[config.mk]
export PLATFORM = ihp-sg13g2
export DESIGN_NAME = shiftreg_rx_deser_flat
export DESIGN_NICKNAME = d
export VERILOG_FILES = /design/src/rtl/shiftreg_rx_deser_if.sv /design/src/rtl/shiftreg_rx_deser.sv /design/src/flat_wrapper.sv
export SDC_FILE = /design/constraint.sdc
export NUM_CORES = 1
export LEC_CHECK = 0
export BUFFER_PORTS_ARGS = -buffer_cell sg13g2_buf_4
export CAP_MARGIN = 25
export CORE_MARGIN = 24
export CORE_UTILIZATION = 35
export CTS_BUF_LIST = sg13g2_buf_2 sg13g2_buf_4 sg13g2_buf_8
export CTS_CLUSTER_DIAMETER = 100
export DETAILED_ROUTE_END_ITERATION = 8
export PLACE_DENSITY = 0.51
export SYNTH_ARGS = -nofsm -noshare
export SYNTH_HDL_FRONTEND = slang
export SYNTH_SLANG_ARGS = --single-unit
export TNS_END_PERCENT = 30
[constraint.sdc]
create_clock -name clk -period 1.3 [get_ports clk]
set_input_delay 0.065 -clock clk [delete_from_list [all_inputs] [get_ports clk]]
set_output_delay 0.065 -clock clk [all_outputs]
set_load 0.02 [all_outputs]
[src/rtl/shiftreg_rx_deser_if.sv]
// Handshake/data bundle between the upstream PISO shift register, the
// serial-to-parallel receiver and the byte consumer.
interface shiftreg_rx_deser_if #(
  parameter int WIDTH = 8
);
  localparam int CNT_W = $clog2(WIDTH);

  logic             sin;
  logic             carga;
  logic             shift;
  logic             dato_ack;
  logic [WIDTH-1:0] dato_out;
  logic             dato_valid;
  logic             overrun;
  logic             busy;
  logic [CNT_W-1:0] bit_cnt;

  modport master (
    output sin, carga, shift, dato_ack,
    input  dato_out, dato_valid, overrun, busy, bit_cnt
  );

  modport slave (
    input  sin, carga, shift, dato_ack,
    output dato_out, dato_valid, overrun, busy, bit_cnt
  );
endinterface

[src/rtl/shiftreg_rx_deser.sv]
// Serial-to-parallel receiver: rebuilds MSB-first frames sampled on the
// upstream shift strobe and offers them through a valid/ack holding register.
module shiftreg_rx_deser #(
  parameter int WIDTH = 8
) (
  input  logic                clk,
  input  logic                reset_n,
  shiftreg_rx_deser_if.slave  bus
);
  localparam int CNT_W = $clog2(WIDTH);

  typedef enum logic [0:0] {
    ST_IDLE = 1'b0,
    ST_RECV = 1'b1
  } state_e;

  state_e           state_q, state_d;
  logic [CNT_W-1:0] cnt_q, cnt_d;
  // Only WIDTH-1 bits are ever needed: the last bit comes straight from sin.
  logic [WIDTH-2:0] sreg_q, sreg_d;
  logic [WIDTH-1:0] dato_out_q, dato_out_d;
  logic             dato_valid_q, dato_valid_d;
  logic             overrun_q, overrun_d;
  logic             busy_q, busy_d;
  logic             complete_s;
  logic [WIDTH-1:0] frame_s;

  assign frame_s = {sreg_q, bus.sin};

  // Frame assembly: carga restarts, shift samples sin and advances the FSM.
  always_comb begin
    state_d    = state_q;
    cnt_d      = cnt_q;
    sreg_d     = sreg_q;
    complete_s = 1'b0;
    if (bus.carga) begin
      state_d = ST_IDLE;
      cnt_d   = {CNT_W{1'b0}};
      sreg_d  = {(WIDTH-1){1'b0}};
    end else if (bus.shift) begin
      sreg_d = {sreg_q[WIDTH-3:0], bus.sin};
      case (state_q)
        ST_IDLE: begin
          state_d = ST_RECV;
          cnt_d   = CNT_W'(1);
        end
        ST_RECV: begin
          if (cnt_q == CNT_W'(WIDTH-1)) begin
            state_d    = ST_IDLE;
            cnt_d      = {CNT_W{1'b0}};
            complete_s = 1'b1;
          end else begin
            state_d = ST_RECV;
            cnt_d   = cnt_q + CNT_W'(1);
          end
        end
        default: begin
          state_d = ST_IDLE;
          cnt_d   = {CNT_W{1'b0}};
        end
      endcase
    end else begin
      state_d = state_q;
    end
    busy_d = (state_d == ST_RECV);
  end

  // Holding register: a completed frame replaces the byte only if it is free or acked now.
  always_comb begin
    dato_out_d   = dato_out_q;
    dato_valid_d = dato_valid_q;
    overrun_d    = overrun_q;
    if (complete_s) begin
      if (!dato_valid_q || bus.dato_ack) begin
        dato_out_d   = frame_s;
        dato_valid_d = 1'b1;
      end else begin
        overrun_d = 1'b1;
      end
    end else if (dato_valid_q && bus.dato_ack) begin
      dato_valid_d = 1'b0;
    end else begin
      dato_valid_d = dato_valid_q;
    end
  end

  // State and output registers with synchronous active-low reset.
  always_ff @(posedge clk) begin
    if (!reset_n) begin
      state_q      <= ST_IDLE;
      cnt_q        <= {CNT_W{1'b0}};
      sreg_q       <= {(WIDTH-1){1'b0}};
      dato_out_q   <= {WIDTH{1'b0}};
      dato_valid_q <= 1'b0;
      overrun_q    <= 1'b0;
      busy_q       <= 1'b0;
    end else begin
      state_q      <= state_d;
      cnt_q        <= cnt_d;
      sreg_q       <= sreg_d;
      dato_out_q   <= dato_out_d;
      dato_valid_q <= dato_valid_d;
      overrun_q    <= overrun_d;
      busy_q       <= busy_d;
    end
  end

  assign bus.dato_out   = dato_out_q;
  assign bus.dato_valid = dato_valid_q;
  assign bus.overrun    = overrun_q;
  assign bus.busy       = busy_q;
  assign bus.bit_cnt    = cnt_q;
endmodule

[src/flat_wrapper.sv]
// flat-port wrapper written by rule: the top's interface ports become plain ports
module shiftreg_rx_deser_flat 
#(
  parameter int WIDTH = 8
)
  (clk, reset_n, bus_sin, bus_carga, bus_shift, bus_dato_ack, bus_dato_out, bus_dato_valid, bus_overrun, bus_busy, bus_bit_cnt);
  shiftreg_rx_deser_if #(.WIDTH(WIDTH)) bus_i ();
  input  logic clk;
  input  logic reset_n;
  input wire logic [$bits(bus_i.sin)-1:0] bus_sin;
  input wire logic [$bits(bus_i.carga)-1:0] bus_carga;
  input wire logic [$bits(bus_i.shift)-1:0] bus_shift;
  input wire logic [$bits(bus_i.dato_ack)-1:0] bus_dato_ack;
  output wire logic [$bits(bus_i.dato_out)-1:0] bus_dato_out;
  output wire logic [$bits(bus_i.dato_valid)-1:0] bus_dato_valid;
  output wire logic [$bits(bus_i.overrun)-1:0] bus_overrun;
  output wire logic [$bits(bus_i.busy)-1:0] bus_busy;
  output wire logic [$bits(bus_i.bit_cnt)-1:0] bus_bit_cnt;
  assign bus_i.sin = bus_sin;
  assign bus_i.carga = bus_carga;
  assign bus_i.shift = bus_shift;
  assign bus_i.dato_ack = bus_dato_ack;
  assign bus_dato_out = bus_i.dato_out;
  assign bus_dato_valid = bus_i.dato_valid;
  assign bus_overrun = bus_i.overrun;
  assign bus_busy = bus_i.busy;
  assign bus_bit_cnt = bus_i.bit_cnt;
  shiftreg_rx_deser #(.WIDTH(WIDTH)) u_core (.clk(clk), .reset_n(reset_n), .bus(bus_i));
endmodule
* Word-level counts from Yosys, hierarchy flattened
Cells that the tools add are included.
** Operators by class
- Add/sub/neg operators :: 1
- Equality and inequality tests :: 2
- Multiplexer cells :: 11
- Bitwise gates (word level) :: 3
- Reduce and logical (&&, ||, !) cells :: 8
** Operators by type and width (number)
- $mux 1 :: 8
- $pmux 3 s2 :: 1
- $reduce_and 2->1 :: 3
- $add 3x1->3 const B :: 1
- $eq 3x3->1 const B :: 1
- $mux 3 :: 1
- $not 1->1 :: 3
- $ne 2x2->1 const B :: 1
- $pmux 1 s2 :: 1
- $reduce_bool 2->1 :: 1
- $reduce_or 2->1 :: 1
- $logic_and 1x1->1 :: 1
- $logic_not 1->1 :: 1
- $logic_or 1x1->1 :: 1
** Word-level totals
- Flip-flop bits (word level) :: 21
- Input bits :: 6
- Output and inout port bits :: 14
- Word-level logic and storage cells :: 31

* Depth between registers and ports, before layout
Gate-level depths: netlist of the first run.
- Depth after elaboration :: 7
- Mapped depth :: 4
- Mapped depth without buffers :: 3

* Least setup slack after synthesis of the first run
OpenSTA, ideal clock, no wires.
- Kind :: reg2reg
- From :: reg u_core.cnt_q[0], in the netlist u_core.bus.bit_cnt[0]
- To :: reg u_core.dato_out_q[0], in the netlist u_core.bus.dato_out[0]
- Library setup time :: 122 ps
- Arrival time :: 1029 ps
- Required time :: 1178 ps
- Setup slack :: 149 ps
- Cell stages (with the launch flop) :: 4
- Buffers on the path :: 0
- Period minus slack after synthesis :: 1151 ps
- Cells stage by stage :: dfrbpq_1 > nand3_1 > nor4_2 > mux2_1
** On the way
- Longest elaborated chain between the ends :: 6
** Ends and longest elaborated chain
- start: declaration :: RTL line shiftreg_rx_deser.sv:18 : logic [CNT_W-1:0] cnt_q, cnt_d;
- start signal: assignment :: RTL line shiftreg_rx_deser.sv:91 : cnt_q <= {CNT_W{1'b0}};
- start signal: assignment :: RTL line shiftreg_rx_deser.sv:99 : cnt_q <= cnt_d;
- $eq 3x3->1 :: RTL line shiftreg_rx_deser.sv:48 : if (cnt_q == CNT_W'(WIDTH-1)) begin
- $mux 1 :: RTL line shiftreg_rx_deser.sv:48
- $mux 1 :: RTL line shiftreg_rx_deser.sv:42 : case (state_q)
- $mux 1 :: RTL line shiftreg_rx_deser.sv:40 : end else if (bus.shift) begin
- $mux 1 :: RTL line shiftreg_rx_deser.sv:36 : if (bus.carga) begin
- $reduce_and 2->1 (no line)
- end signal: assignment :: RTL line shiftreg_rx_deser.sv:93 : dato_out_q <= {WIDTH{1'b0}};
- end signal: assignment :: RTL line shiftreg_rx_deser.sv:101 : dato_out_q <= dato_out_d;
- end: declaration :: RTL line shiftreg_rx_deser.sv:21 : logic [WIDTH-1:0] dato_out_q, dato_out_d;
No other way between the ends.
A chain may end at the register's enable or synchronous reset.

* Worst setup path after layout of the first run
- From :: reg u_core.state_q
- To :: reg u_core.dato_out_q[5], in the netlist u_core.bus.dato_out[5]
** On the way
- Longest elaborated chain between the ends :: 4
** Ends and longest elaborated chain
- start: declaration :: RTL line shiftreg_rx_deser.sv:17 : state_e state_q, state_d;
- start signal: assignment :: RTL line shiftreg_rx_deser.sv:98 : state_q <= state_d;
- $mux 1 :: RTL line shiftreg_rx_deser.sv:42
- $mux 1 :: RTL line shiftreg_rx_deser.sv:40
- $mux 1 :: RTL line shiftreg_rx_deser.sv:36
- $reduce_and 2->1 (no line)
No other way between the ends.

==> run_summary.xml, run 1 <==
<?xml version="1.0" encoding="UTF-8"?>
<metrics>
  <group name="outcome">
    <metric name="run_status" unit="">finished, final reports clean</metric>
  </group>
  <group name="logic_synthesis">
    <metric name="post_synth_inst_count" unit="">101</metric>
    <metric name="number_of_synthesized_register_bits" unit="">21</metric>
    <metric name="distinct_cell_type_count_of_the_synthesized_netlist" unit="">21</metric>
    <metric name="syn_area_per_cell" unit="um^2">17.9</metric>
    <metric name="syn_area" unit="um^2">1800</metric>
    <metric name="synth_seq_area_share" unit="%">57.0</metric>
    <metric name="synth-warning-count" unit="">1</metric>
  </group>
  <group name="sta">
    <metric name="finalClockSkew" unit="ps">3.26</metric>
    <metric name="drv_slew" unit="">0</metric>
    <metric name="finalHoldWorstSlack" unit="ps">56.7</metric>
    <metric name="period_utilization_post_route" unit="%">81.3</metric>
    <metric name="max_fanout_violation_count" unit="">0</metric>
    <metric name="timing.final.hold_violations" unit="">0</metric>
    <metric name="maxSlewHeadroom" unit="%">91.5</metric>
    <metric name="timing_worst_slew_pin_value" unit="ps">214</metric>
    <metric name="maximum_clock_rate" unit="GHz">0.946</metric>
    <metric name="period_needed" unit="ps">1060</metric>
    <metric name="grt_setup_unrepaired" unit="">no</metric>
    <metric name="final_critical_path_setup_slack" unit="ps">243</metric>
    <metric name="setup_viol" unit="">0</metric>
    <metric name="finalSetupTns" unit="ps">0</metric>
  </group>
  <group name="route">
    <metric name="drt_pass1_iterations" unit="">4</metric>
    <metric name="routed_wire_length_per_instance" unit="um">20.0</metric>
    <metric name="routed_via_density" unit="">4.90</metric>
    <metric name="ant_nets" unit="">0</metric>
    <metric name="drc_errors" unit="">0</metric>
    <metric name="dr_total_vias" unit="">740</metric>
    <metric name="wirelength" unit="um">3020</metric>
    <metric name="initialDrtViolationCount" unit="">39</metric>
  </group>
  <group name="setup_path">
    <metric name="regToRegSetupSlack" unit="ps">240</metric>
    <metric name="cp-startpoint" unit="">u_core.state_q</metric>
    <metric name="crit_path_start_kind" unit="">flip-flop</metric>
    <metric name="crit_path_max_fanout" unit="">8</metric>
    <metric name="timing.rr.start" unit="">u_core.state_q</metric>
    <metric name="timing_worst_setup_path_type" unit="">flip-flop to flip-flop</metric>
    <metric name="critical_path_required" unit="ps">1370</metric>
    <metric name="cp_data_arrival_time" unit="ps">1130</metric>
    <metric name="setup.worst_path.end_class" unit="">flip-flop</metric>
  </group>
  <group name="die">
    <metric name="start_util" unit="%">37.1</metric>
    <metric name="floorplan.die_area" unit="um^2">14300</metric>
    <metric name="core-area" unit="um^2">4870</metric>
    <metric name="floorplan.die.height" unit="um">120</metric>
    <metric name="num_tap_cells" unit="">0</metric>
    <metric name="floorplan.rows" unit="">18</metric>
    <metric name="die-width" unit="um">120</metric>
    <metric name="ios" unit="">20</metric>
  </group>
  <group name="placement">
    <metric name="port-buffer-count" unit="">19</metric>
    <metric name="hpwl" unit="um">2440</metric>
    <metric name="finalWeightedCongestion" unit="">0.498</metric>
    <metric name="place.detailed.instances" unit="">143</metric>
    <metric name="dpl-instance-area" unit="um^2">2250</metric>
    <metric name="place_worst_setup_slack" unit="ps">237</metric>
  </group>
  <group name="global_route">
    <metric name="grt-ovfl-total" unit="">0</metric>
    <metric name="grtUsageTotal" unit="%">3.27</metric>
    <metric name="grt_antenna_before_repair" unit="">0</metric>
    <metric name="number_of_global_route_vias_before_repair" unit="">840</metric>
    <metric name="grt_max_degree" unit="">9</metric>
    <metric name="grt_first_pass_wirelength" unit="um">4910</metric>
  </group>
  <group name="clocking">
    <metric name="worstSkewPairLatency" unit="ps">190</metric>
    <metric name="cts_root_buf" unit="">sg13g2_buf_4</metric>
    <metric name="ctsHtreeMaxLevel" unit="">2</metric>
    <metric name="cts_sinks" unit="">21</metric>
    <metric name="post-cts-setup-buffer-count" unit="">0</metric>
    <metric name="tritoncts.num_buffers" unit="">5</metric>
    <metric name="postCtsHoldBufs" unit="">0</metric>
    <metric name="cts_resized" unit="">0</metric>
    <metric name="cts_tree" unit="">built</metric>
    <metric name="cts.reportedPaths.clkPinSlew" unit="ps">40</metric>
    <metric name="max-clock-path-buffers" unit="">2</metric>
  </group>
  <group name="worst_hold_path">
    <metric name="hp-class" unit="">input port to flip-flop</metric>
    <metric name="worst_hold_startpoint" unit="">bus_sin</metric>
  </group>
  <group name="layout">
    <metric name="antenna_cells" unit="">0</metric>
    <metric name="final_area" unit="um^2">2340</metric>
    <metric name="signed_area_change_from_the_synthesized_netlist_to_the_final_layout" unit="%">29.5</metric>
    <metric name="most_used_cells_in_the_layout_excluding_fill_and_tap_cells" unit="">24 x sg13g2_buf_4, 21 x sg13g2_dfrbpq_1, 21 x sg13g2_tiehi</metric>
    <metric name="fin_nets" unit="">156</metric>
    <metric name="postLayoutCoreUtil" unit="%">48.0</metric>
    <metric name="most_common_library_cell_in_the_layout_ignoring_fill_and_taps" unit="">sg13g2_buf_4</metric>
    <metric name="post_route_cells_drive_above_1_share" unit="%">17.2</metric>
    <metric name="finish.cell_count_without_fillers" unit="">151</metric>
  </group>
  <group name="power">
    <metric name="clock_power_share" unit="%">24.3</metric>
    <metric name="seqPwrFrac" unit="%">72.1</metric>
    <metric name="power.density" unit="nW/um^2">522</metric>
    <metric name="power_switching" unit="uW">178</metric>
    <metric name="p_int" unit="mW">1.04</metric>
    <metric name="totalPowerFinal" unit="mW">1.22</metric>
    <metric name="p_leak" unit="nW">164</metric>
    <metric name="proportion_of_total_power_due_to_net_switching" unit="%">14.6</metric>
    <metric name="combinationalPowerShare" unit="%">3.6</metric>
    <metric name="vdd_ir_drop_max" unit="V">0.00321</metric>
  </group>
  <group name="job">
    <metric name="max-cap-violations" unit="">0</metric>
  </group>
</metrics>
[kinds of logic (layout without fill, tap and decap cells)]
kind of cell | after synthesis | count (layout) | synth area share, %
DFF | 21 | 21 | 57.0
other | 1 | 21 | 0.402
and+or+nand+nor | 49 | 49 | 24.3
muxes | 8 | 8 | 8.05
AOI/OAI and AO/OA | 14 | 14 | 7.34
buffers and inverters | 8 | 38 | 2.82
[critical path: stages (launching register included)]
cell	delay [ps]
sg13g2_dfrbpq_1	240
sg13g2_nand2_1	140
sg13g2_nor4_2	130
sg13g2_buf_1	230
sg13g2_mux2_1	210
[worst paths after layout]
| path | end | depth (start not counted) |
|---|---|---|
| min reg2reg | u_core.bus.overrun | 2 |
| max reg2reg | u_core.bus.dato_out[5] | 4 |
| max | u_core.bus.dato_out[5] | 4 |
| min | u_core.sreg_q[0] | 3 |
[sequential cells by signal (all words and copies together) (netlist names)]
register,count
u_core.bus.overrun,1
u_core.bus.dato_valid,1
u_core.sreg_q,7
u_core.state_q,1
u_core.bus.dato_out,8
u_core.bus.bit_cnt,3
[metal layers]
metal	vias up	GRT usage, %	routed length [um]
Metal1	429	-	-
Metal2	309	7.66	1620
Metal3	2	5.62	1410
Metal4	0	0	3
Metal5	-	0	0
[area by class of cell]
class                           instances  area, um^2
Multi-Input combinational cell         71         717
Clock buffer                            5        72.6
Inverter                                4        21.8
Sequential cell                        21        1030
Tie cell                               21         152
Timing Repair Buffer                   26         327
Clock inverter                          3        16.3
Fill cell                             315        2530
[power by group through the flow]
stage	Clock, mW	Combinational [mW]	Sequential [mW]
final	0.297	0.0434	0.879
after global routing	0.339	0.0498	0.878
after CTS	0.309	0.0435	0.879
after detailed placement	0	0.0434	0.891
after global placement	0	0.0437	0.891
after floorplan	0	0.0223	0.891
[cells in the mapped netlist]
| master | instances | area share [%] |
|---|---|---|
| sg13g2_a21o_1 | 1 | 0.70 |
| sg13g2_nor2b_1 | 1 | 0.50 |
| sg13g2_tiehi | 1 | 0.40 |
| sg13g2_nand2b_1 | 3 | 1.5 |
| sg13g2_nand3_1 | 2 | 1.0 |
| sg13g2_or4_1 | 1 | 0.80 |
| sg13g2_nor2_1 | 3 | 1.2 |
| sg13g2_nand2_1 | 17 | 6.8 |
| sg13g2_inv_1 | 4 | 1.2 |
| sg13g2_and2_1 | 17 | 8.6 |
| sg13g2_nor3_1 | 1 | 0.50 |
| sg13g2_nand3b_1 | 1 | 0.70 |
| sg13g2_nor4_2 | 1 | 1.2 |
| sg13g2_a22oi_1 | 1 | 0.60 |
| sg13g2_buf_1 | 4 | 1.6 |
| sg13g2_or3_2 | 1 | 0.80 |
| sg13g2_mux2_1 | 8 | 8.0 |
| sg13g2_a21oi_1 | 11 | 5.5 |
| sg13g2_dfrbpq_1 | 21 | 57 |
| sg13g2_or3_1 | 1 | 0.70 |
| sg13g2_o21ai_1 | 1 | 0.50 |
(Power assumes the default switching activity.)
==> inputs of run 2 (changes only) <==
==> constraint.sdc (replaced) <==
create_clock -name clk -period 0.98 [get_ports clk]
set_input_delay 0.049 -clock clk [delete_from_list [all_inputs] [get_ports clk]]
set_output_delay 0.049 -clock clk [all_outputs]
set_load 0.02 [all_outputs]
==> run 2 against run 1 <==
Effect of this change: final area is 1.8% higher; combinational power is 42% higher; clock skew is 2.5 ps higher; global-route usage is 0.050 points lower; flip-flop and latch count stayed put; total power is 34% higher; die area stayed put; maximum frequency is 19% higher; routed wire length is 0.43% lower; hold slack worse by 27 ps; critical path type unchanged; critical endpoint is now u_core.bus.dato_out[4]; highest routed layer unchanged.
==> run_summary.xml, run 2 (synthesis gave the netlist of run 1 again) <==
<?xml version="1.0" encoding="UTF-8"?>
<metrics>
  <group name="worst_hold_path">
    <metric name="hp-class" unit="">input port to flip-flop</metric>
    <metric name="worst_hold_startpoint" unit="">reset_n</metric>
    <metric name="hold-path-cell-count" unit="">3</metric>
    <metric name="holdPathEnd" unit="">u_core.bus.overrun</metric>
  </group>
  <group name="global_route">
    <metric name="grt_antenna_before_repair" unit="">0</metric>
    <metric name="grt_first_pass_wirelength" unit="um">4850</metric>
    <metric name="number_of_global_route_vias_before_repair" unit="">840</metric>
    <metric name="grt_max_degree" unit="">9</metric>
    <metric name="grtUsageTotal" unit="%">3.22</metric>
    <metric name="grt-ovfl-total" unit="">0</metric>
  </group>
  <group name="placement">
    <metric name="port-buffer-count" unit="">19</metric>
    <metric name="dpl-instance-area" unit="um^2">2290</metric>
    <metric name="finalWeightedCongestion" unit="">0.495</metric>
    <metric name="hpwl" unit="um">2310</metric>
  </group>
  <group name="route">
    <metric name="drt_pass1_iterations" unit="">4</metric>
    <metric name="routedLengthmetal2" unit="um">1560</metric>
    <metric name="ant_nets" unit="">0</metric>
    <metric name="routed_via_density" unit="">5.17</metric>
    <metric name="drc_errors" unit="">0</metric>
    <metric name="initialDrtViolationCount" unit="">56</metric>
    <metric name="metal3RoutedLength" unit="um">1440</metric>
    <metric name="dr_total_vias" unit="">796</metric>
    <metric name="routed_wire_length_per_instance" unit="um">19.5</metric>
    <metric name="wirelength" unit="um">3010</metric>
    <metric name="metal4WireLength" unit="um">7</metric>
  </group>
  <group name="outcome">
    <metric name="run_status" unit="">finished, final reports clean</metric>
  </group>
  <group name="die">
    <metric name="core-area" unit="um^2">4870</metric>
    <metric name="floorplan.die_area" unit="um^2">14300</metric>
    <metric name="floorplan.die.height" unit="um">120</metric>
    <metric name="floorplan.rows" unit="">18</metric>
    <metric name="start_util" unit="%">37.1</metric>
    <metric name="die-width" unit="um">120</metric>
    <metric name="ios" unit="">20</metric>
    <metric name="num_tap_cells" unit="">0</metric>
  </group>
  <group name="job">
    <metric name="max-cap-violations" unit="">0</metric>
  </group>
  <group name="power">
    <metric name="totalPowerFinal" unit="mW">1.64</metric>
    <metric name="power.density" unit="nW/um^2">688</metric>
    <metric name="p_leak" unit="nW">168</metric>
    <metric name="vdd_ir_drop_max" unit="V">0.00427</metric>
  </group>
  <group name="sta">
    <metric name="maxSlewHeadroom" unit="%">93.5</metric>
    <metric name="timing.final.hold_violations" unit="">0</metric>
    <metric name="setup_viol" unit="">0</metric>
    <metric name="finalSetupTns" unit="ps">0</metric>
    <metric name="period_utilization_post_route" unit="%">90.9</metric>
    <metric name="maximum_clock_rate" unit="GHz">1.12</metric>
    <metric name="drv_slew" unit="">0</metric>
    <metric name="finalHoldWorstSlack" unit="ps">29.4</metric>
    <metric name="timing_worst_slew_pin_value" unit="ps">163</metric>
    <metric name="finalClockSkew" unit="ps">5.80</metric>
    <metric name="max_fanout_violation_count" unit="">0</metric>
    <metric name="grt_setup_unrepaired" unit="">no</metric>
    <metric name="period_needed" unit="ps">891</metric>
  </group>
  <group name="setup_path">
    <metric name="crit_path_max_fanout" unit="">8</metric>
    <metric name="crit_path_cell_trace" unit="">nand3_1 -&gt; nor4_2 -&gt; buf_8 -&gt; mux2_1</metric>
    <metric name="r2r.worst_path.cells" unit="">4</metric>
    <metric name="regToRegSetupSlack" unit="ps">90</metric>
    <metric name="critical-path-top-delay-family" unit="">simple AND/OR/NAND/NOR gates</metric>
    <metric name="cp-startpoint" unit="">u_core.bus.bit_cnt[1]</metric>
    <metric name="timing.rr.start" unit="">u_core.bus.bit_cnt[1]</metric>
    <metric name="crit_path_start_kind" unit="">flip-flop</metric>
    <metric name="worst_r2r_endpoint" unit="">u_core.bus.dato_out[4]</metric>
    <metric name="critical_path_required" unit="ps">1060</metric>
    <metric name="critical-path-slowest-cell" unit="">sg13g2_dfrbpq_2</metric>
    <metric name="cp_slowest_stage_delay" unit="ps">220</metric>
    <metric name="timing_worst_setup_path_type" unit="">flip-flop to flip-flop</metric>
    <metric name="setup.worst_path.end_class" unit="">flip-flop</metric>
    <metric name="critical_path.n_buffers_inverters" unit="">1</metric>
    <metric name="cp_data_arrival_time" unit="ps">970</metric>
  </group>
  <group name="clocking">
    <metric name="max-clock-path-buffers" unit="">2</metric>
    <metric name="worstSkewPairLatency" unit="ps">200</metric>
    <metric name="post-cts-setup-buffer-count" unit="">0</metric>
    <metric name="tritoncts.num_buffers" unit="">5</metric>
    <metric name="cts.reportedPaths.clkPinSlew" unit="ps">50</metric>
    <metric name="postCtsHoldBufs" unit="">0</metric>
    <metric name="cts_sinks" unit="">21</metric>
    <metric name="cts_resized" unit="">0</metric>
    <metric name="cts_root_buf" unit="">sg13g2_buf_4</metric>
    <metric name="ctsHtreeMaxLevel" unit="">2</metric>
    <metric name="cts_tree" unit="">built</metric>
  </group>
  <group name="layout">
    <metric name="most_used_cells_in_the_layout_excluding_fill_and_tap_cells" unit="">24 x sg13g2_buf_4, 21 x sg13g2_tiehi, 19 x sg13g2_dfrbpq_1</metric>
    <metric name="antenna_cells" unit="">0</metric>
    <metric name="fin_nets" unit="">159</metric>
    <metric name="final_area" unit="um^2">2380</metric>
    <metric name="post_route_cells_drive_above_1_share" unit="%">18.8</metric>
    <metric name="signed_area_change_from_the_synthesized_netlist_to_the_final_layout" unit="%">31.8</metric>
    <metric name="flip_flop_count_of_the_largest_register_all_copies_and_words_added" unit="">8</metric>
    <metric name="most_common_library_cell_in_the_layout_ignoring_fill_and_taps" unit="">sg13g2_buf_4</metric>
  </group>
</metrics>
## run 2: per-layer routing
metal,vias up,GRT usage [%],share of wire [%]
Metal5,-,0,0
Metal4,0,0,0.23
Metal3,2,5.24,48
Metal2,359,7.93,52
Metal1,435,-,-
## run 2: worst max path at each step
stage,endpoint,cells past startpoint
after global placement,u_core.bus.dato_out[7],4
after CTS,u_core.bus.dato_out[4],4
after global routing,u_core.bus.dato_out[4],4
final,u_core.bus.dato_out[4],4
after detailed placement,u_core.bus.dato_out[4],4
after floorplan,u_core.bus.dato_out[0],3
## run 2: through the flow
| step | std cells | worst slack, ps | util, % |
|---|---|---|---|
| 6_report | 154 | 88.8 | 48.8 |
| 5_1_grt | 154 | 9.93 | 48.8 |
| 4_1_cts | 154 | 21.8 | 48.8 |
| 3_5_place_dp | 146 | 44.1 | 47.0 |
| 3_3_place_gp | 146 | 75.5 | 47.0 |
| 2_1_floorplan | 121 | -147 | - |
## run 2: final cells by class
cell class | count | area [um^2]
inverters | 4 | 21.8
clock inverters | 3 | 16.3
clock buffers | 5 | 72.6
tie cells | 21 | 152
multi-input cells | 71 | 717
repair buffers | 29 | 365
fillers | 285 | 2490
flip-flops and latches | 21 | 1030
## run 2: power by group
group          total (mW)  internal [mW]  switching [mW]
logic              0.0618         0.0232          0.0386
clock network       0.409          0.197           0.212
registers            1.16           1.16         0.00179
total                1.64           1.38           0.252
## run 2: worst reg2reg max path: cells and delay by family, from the launching register on
family	cells	stage delay, ps
and+or+nand+nor	2	270
DFF	1	220
muxes	1	160
buffers and inverters	1	130
==> inputs of run 3 (changes only) <==
--- a/config.mk
+++ b/config.mk
@@ -5,6 +5,7 @@
 export SDC_FILE = /design/constraint.sdc
 export NUM_CORES = 1
 export LEC_CHECK = 0
+export ABC_AREA = 1
 export BUFFER_PORTS_ARGS = -buffer_cell sg13g2_buf_4
 export CAP_MARGIN = 25
 export CORE_MARGIN = 24
==> constraint.sdc (replaced) <==
create_clock -name clk -period 0.98 [get_ports clk]
set_input_delay 0.049 -clock clk [delete_from_list [all_inputs] [get_ports clk]]
set_output_delay 0.049 -clock clk [all_outputs]
set_load 0.05 [all_outputs]
==> run 3 against run 2 <==
Effect of this change: sequential share of layout area is 1.0 points higher; maximum frequency is 1.2% lower; hold slack lost 2.0 ps; clock power down 3%; first-iteration DRC count is 14% lower; register-to-register slack about the same; sequential power is essentially flat; critical endpoint is now u_core.bus.dato_out[1].
==> run_summary.xml, run 3 <==
<?xml version="1.0" encoding="UTF-8"?>
<metrics>
  <group name="logic_synthesis">
    <metric name="synthMuxAreaShare" unit="%">0</metric>
    <metric name="complex_gate_fraction_of_the_synthesized_area" unit="%">10.7</metric>
    <metric name="synth_seq_area_share" unit="%">57.6</metric>
    <metric name="synth_ff_type" unit="">sg13g2_dfrbpq_1</metric>
    <metric name="syn_area_per_cell" unit="um^2">16.5</metric>
    <metric name="synthDominantCellAreaShare" unit="%">57.6</metric>
    <metric name="post_synth_xor_area_fraction" unit="%">0</metric>
    <metric name="post_synth_inst_count" unit="">108</metric>
    <metric name="syn_area" unit="um^2">1790</metric>
    <metric name="synth-warning-count" unit="">1</metric>
    <metric name="top_count_cell_post_synth" unit="">sg13g2_dfrbpq_1</metric>
    <metric name="synth_comb_area_leader" unit="">simple AND/OR/NAND/NOR gates</metric>
    <metric name="yosys-top-cells-count" unit="">21 x sg13g2_dfrbpq_1, 14 x sg13g2_inv_1, 11 x sg13g2_a21oi_1</metric>
    <metric name="yosys-top-cells-area" unit="">sg13g2_dfrbpq_1 58%, sg13g2_nor2b_2 5.7%, sg13g2_a21oi_1 5.6%, sg13g2_nand2b_1 5.1%, sg13g2_nand3_1 5.1%</metric>
    <metric name="number_of_synthesized_register_bits" unit="">21</metric>
    <metric name="netlist.top_cell.by_area" unit="">sg13g2_dfrbpq_1</metric>
    <metric name="distinct_cell_type_count_of_the_synthesized_netlist" unit="">17</metric>
    <metric name="synth-simple-area-share" unit="%">24.5</metric>
  </group>
  <group name="setup_path">
    <metric name="setup.worst_path.end_class" unit="">flip-flop</metric>
    <metric name="worst_r2r_endpoint" unit="">u_core.bus.dato_out[1]</metric>
    <metric name="regToRegSetupSlack" unit="ps">80</metric>
    <metric name="timing_worst_setup_path_type" unit="">flip-flop to flip-flop</metric>
    <metric name="cp_data_arrival_time" unit="ps">970</metric>
    <metric name="timing.rr.start" unit="">u_core.bus.bit_cnt[1]</metric>
    <metric name="r2r.worst_path.cells" unit="">6</metric>
    <metric name="crit_path_start_kind" unit="">flip-flop</metric>
    <metric name="crit_path_max_fanout" unit="">7</metric>
    <metric name="critical_path_required" unit="ps">1050</metric>
  </group>
  <group name="global_route">
    <metric name="grt_antenna_before_repair" unit="">0</metric>
    <metric name="grt_max_degree" unit="">9</metric>
    <metric name="grt-ovfl-total" unit="">0</metric>
    <metric name="number_of_global_route_vias_before_repair" unit="">859</metric>
    <metric name="grtUsageTotal" unit="%">3.33</metric>
    <metric name="grt_first_pass_wirelength" unit="um">4930</metric>
  </group>
  <group name="power">
    <metric name="power.density" unit="nW/um^2">709</metric>
    <metric name="clock_power_share" unit="%">24.1</metric>
    <metric name="seqPwrFrac" unit="%">71.5</metric>
    <metric name="combinationalPowerShare" unit="%">4.4</metric>
    <metric name="power_switching" unit="uW">254</metric>
    <metric name="p_leak" unit="nW">164</metric>
    <metric name="vdd_ir_drop_max" unit="V">0.00351</metric>
    <metric name="p_int" unit="mW">1.40</metric>
    <metric name="proportion_of_total_power_due_to_net_switching" unit="%">15.4</metric>
    <metric name="totalPowerFinal" unit="mW">1.65</metric>
  </group>
  <group name="clocking">
    <metric name="cts_root_buf" unit="">sg13g2_buf_4</metric>
    <metric name="cts_sinks" unit="">21</metric>
    <metric name="postCtsHoldBufs" unit="">0</metric>
    <metric name="cts.reportedPaths.clkPinSlew" unit="ps">50</metric>
    <metric name="cts_tree" unit="">built</metric>
    <metric name="worstSkewPairLatency" unit="ps">190</metric>
    <metric name="max-clock-path-buffers" unit="">2</metric>
    <metric name="ctsHtreeMaxLevel" unit="">2</metric>
    <metric name="tritoncts.num_buffers" unit="">5</metric>
  </group>
  <group name="job">
    <metric name="max-cap-violations" unit="">0</metric>
  </group>
  <group name="layout">
    <metric name="flip_flop_count_of_the_largest_register_all_copies_and_words_added" unit="">8</metric>
    <metric name="multi_input_combinational_cell_area" unit="um^2">628</metric>
    <metric name="final_area" unit="um^2">2330</metric>
    <metric name="fin_nets" unit="">164</metric>
    <metric name="postLayoutCoreUtil" unit="%">48.2</metric>
    <metric name="signed_area_change_from_the_synthesized_netlist_to_the_final_layout" unit="%">30.4</metric>
    <metric name="most_common_library_cell_in_the_layout_ignoring_fill_and_taps" unit="">sg13g2_buf_4</metric>
    <metric name="most_used_cells_in_the_layout_excluding_fill_and_tap_cells" unit="">26 x sg13g2_buf_4, 21 x sg13g2_tiehi, 17 x sg13g2_inv_1, 17 x sg13g2_dfrbpq_1, 11 x sg13g2_a21oi_1</metric>
    <metric name="filler_cell_count" unit="">306</metric>
    <metric name="post_route_cells_drive_above_1_share" unit="%">25.8</metric>
    <metric name="regArea" unit="um^2">1040</metric>
    <metric name="antenna_cells" unit="">0</metric>
  </group>
  <group name="worst_hold_path">
    <metric name="hp-class" unit="">input port to flip-flop</metric>
    <metric name="hold-path-cell-count" unit="">2</metric>
    <metric name="worst_hold_startpoint" unit="">bus_shift</metric>
    <metric name="holdPathEnd" unit="">u_core.state_q</metric>
  </group>
  <group name="sta">
    <metric name="drv_slew" unit="">0</metric>
    <metric name="maximum_clock_rate" unit="GHz">1.11</metric>
    <metric name="final_critical_path_setup_slack" unit="ps">78.0</metric>
    <metric name="setup_viol" unit="">0</metric>
    <metric name="timing_worst_slew_pin_value" unit="ps">141</metric>
    <metric name="period_needed" unit="ps">902</metric>
    <metric name="max_fanout_violation_count" unit="">0</metric>
    <metric name="timing.final.hold_violations" unit="">0</metric>
    <metric name="finalClockSkew" unit="ps">3.31</metric>
    <metric name="period_utilization_post_route" unit="%">92.0</metric>
    <metric name="finalHoldWorstSlack" unit="ps">27.4</metric>
    <metric name="maxSlewHeadroom" unit="%">94.4</metric>
  </group>
  <group name="die">
    <metric name="die-width" unit="um">119</metric>
    <metric name="ios" unit="">20</metric>
    <metric name="floorplan.die.height" unit="um">119</metric>
    <metric name="floorplan.die_area" unit="um^2">14300</metric>
    <metric name="num_tap_cells" unit="">0</metric>
    <metric name="core-area" unit="um^2">4830</metric>
    <metric name="start_util" unit="%">37.0</metric>
    <metric name="floorplan.rows" unit="">18</metric>
  </group>
  <group name="outcome">
    <metric name="run_status" unit="">finished, final reports clean</metric>
  </group>
  <group name="route">
    <metric name="dr_total_vias" unit="">771</metric>
    <metric name="routed_via_density" unit="">4.85</metric>
    <metric name="drt_pass1_iterations" unit="">4</metric>
    <metric name="drc_errors" unit="">0</metric>
    <metric name="initialDrtViolationCount" unit="">48</metric>
    <metric name="ant_nets" unit="">0</metric>
    <metric name="wirelength" unit="um">3040</metric>
    <metric name="routed_wire_length_per_instance" unit="um">19.1</metric>
  </group>
  <group name="placement">
    <metric name="dpl-instance-area" unit="um^2">2230</metric>
    <metric name="place_worst_setup_slack" unit="ps">86.7</metric>
    <metric name="port-buffer-count" unit="">19</metric>
    <metric name="hpwl" unit="um">2460</metric>
    <metric name="finalWeightedCongestion" unit="">0.493</metric>
  </group>
</metrics>
## run 3: layout make-up
class / count / share of cell area (%)
Clock buffer: 5 / 3.12
Clock inverter: 3 / 0.701
Timing Repair Buffer: 27 / 15.0
Multi-Input combinational cell: 68 / 26.9
Tie cell: 21 / 6.54
Inverter: 14 / 3.27
Sequential cell: 21 / 44.5
## run 3: power by group through the flow
stage               combinational (mW)  clock (mW)  sequential [mW]
global route                    0.0832       0.448             1.18
floorplan                       0.0438           0             1.20
detailed placement              0.0723           0             1.20
finish                          0.0725       0.398             1.18
global placement                0.0726           0             1.19
CTS                             0.0725       0.414             1.18
## run 3: repair_timing
action | in CTS | in global routing
resized for setup | 0 | 1
setup buffers | 0 | 1
endpoints found under the setup margin | 0 | 5
## run 3: worst max-delay path: stages (launching register included)
cell	delay (ps)
sg13g2_dfrbpq_2	210
sg13g2_nand3_1	140
sg13g2_nor2_2	120
sg13g2_nand2_2	70
sg13g2_buf_4	100
sg13g2_nand2b_1	40
sg13g2_nor2b_2	90
## run 3: per-layer routing
| layer | GRT usage (%) | vias up | wire length (um) |
|---|---|---|---|
| Metal3 | 5.37 | 2 | 1360 |
| Metal4 | 0 | 0 | 7 |
| Metal1 | - | 444 | - |
| Metal2 | 8.30 | 325 | 1670 |
| Metal5 | 0 | - | 0 |
## run 3: through the flow
step,instances,TNS (ps)
final,159,0
after global routing,159,-0.346
after CTS,158,0
after detailed placement,150,0
after global placement,150,0
after floorplan,128,-25.1
## run 3: how the worst max path moves through the flow
| stage | start | endpoint | slack (ps) | depth (start not counted) |
|---|---|---|---|---|
| after floorplan | u_core.bus.bit_cnt[1] | u_core.bus.dato_out[0] | -3 | 5 |
| after global placement | u_core.state_q | u_core.bus.dato_out[1] | 100 | 6 |
| after detailed placement | u_core.bus.bit_cnt[0] | u_core.bus.dato_out[1] | 90 | 6 |
| after CTS | u_core.bus.bit_cnt[0] | u_core.bus.dato_out[1] | 70 | 6 |
| after global routing | u_core.bus.bit_cnt[1] | u_core.bus.dato_out[0] | -0.2 | 6 |
| final | u_core.bus.bit_cnt[1] | u_core.bus.dato_out[1] | 80 | 6 |
## run 3: logic make-up (layout without fill, tap and decap cells)
logic type,after synthesis,in the layout
AOI/OAI and AO/OA,21,21
buffers and inverters,18,49
DFF,21,21
other,1,21
and+or+nand+nor,47,47
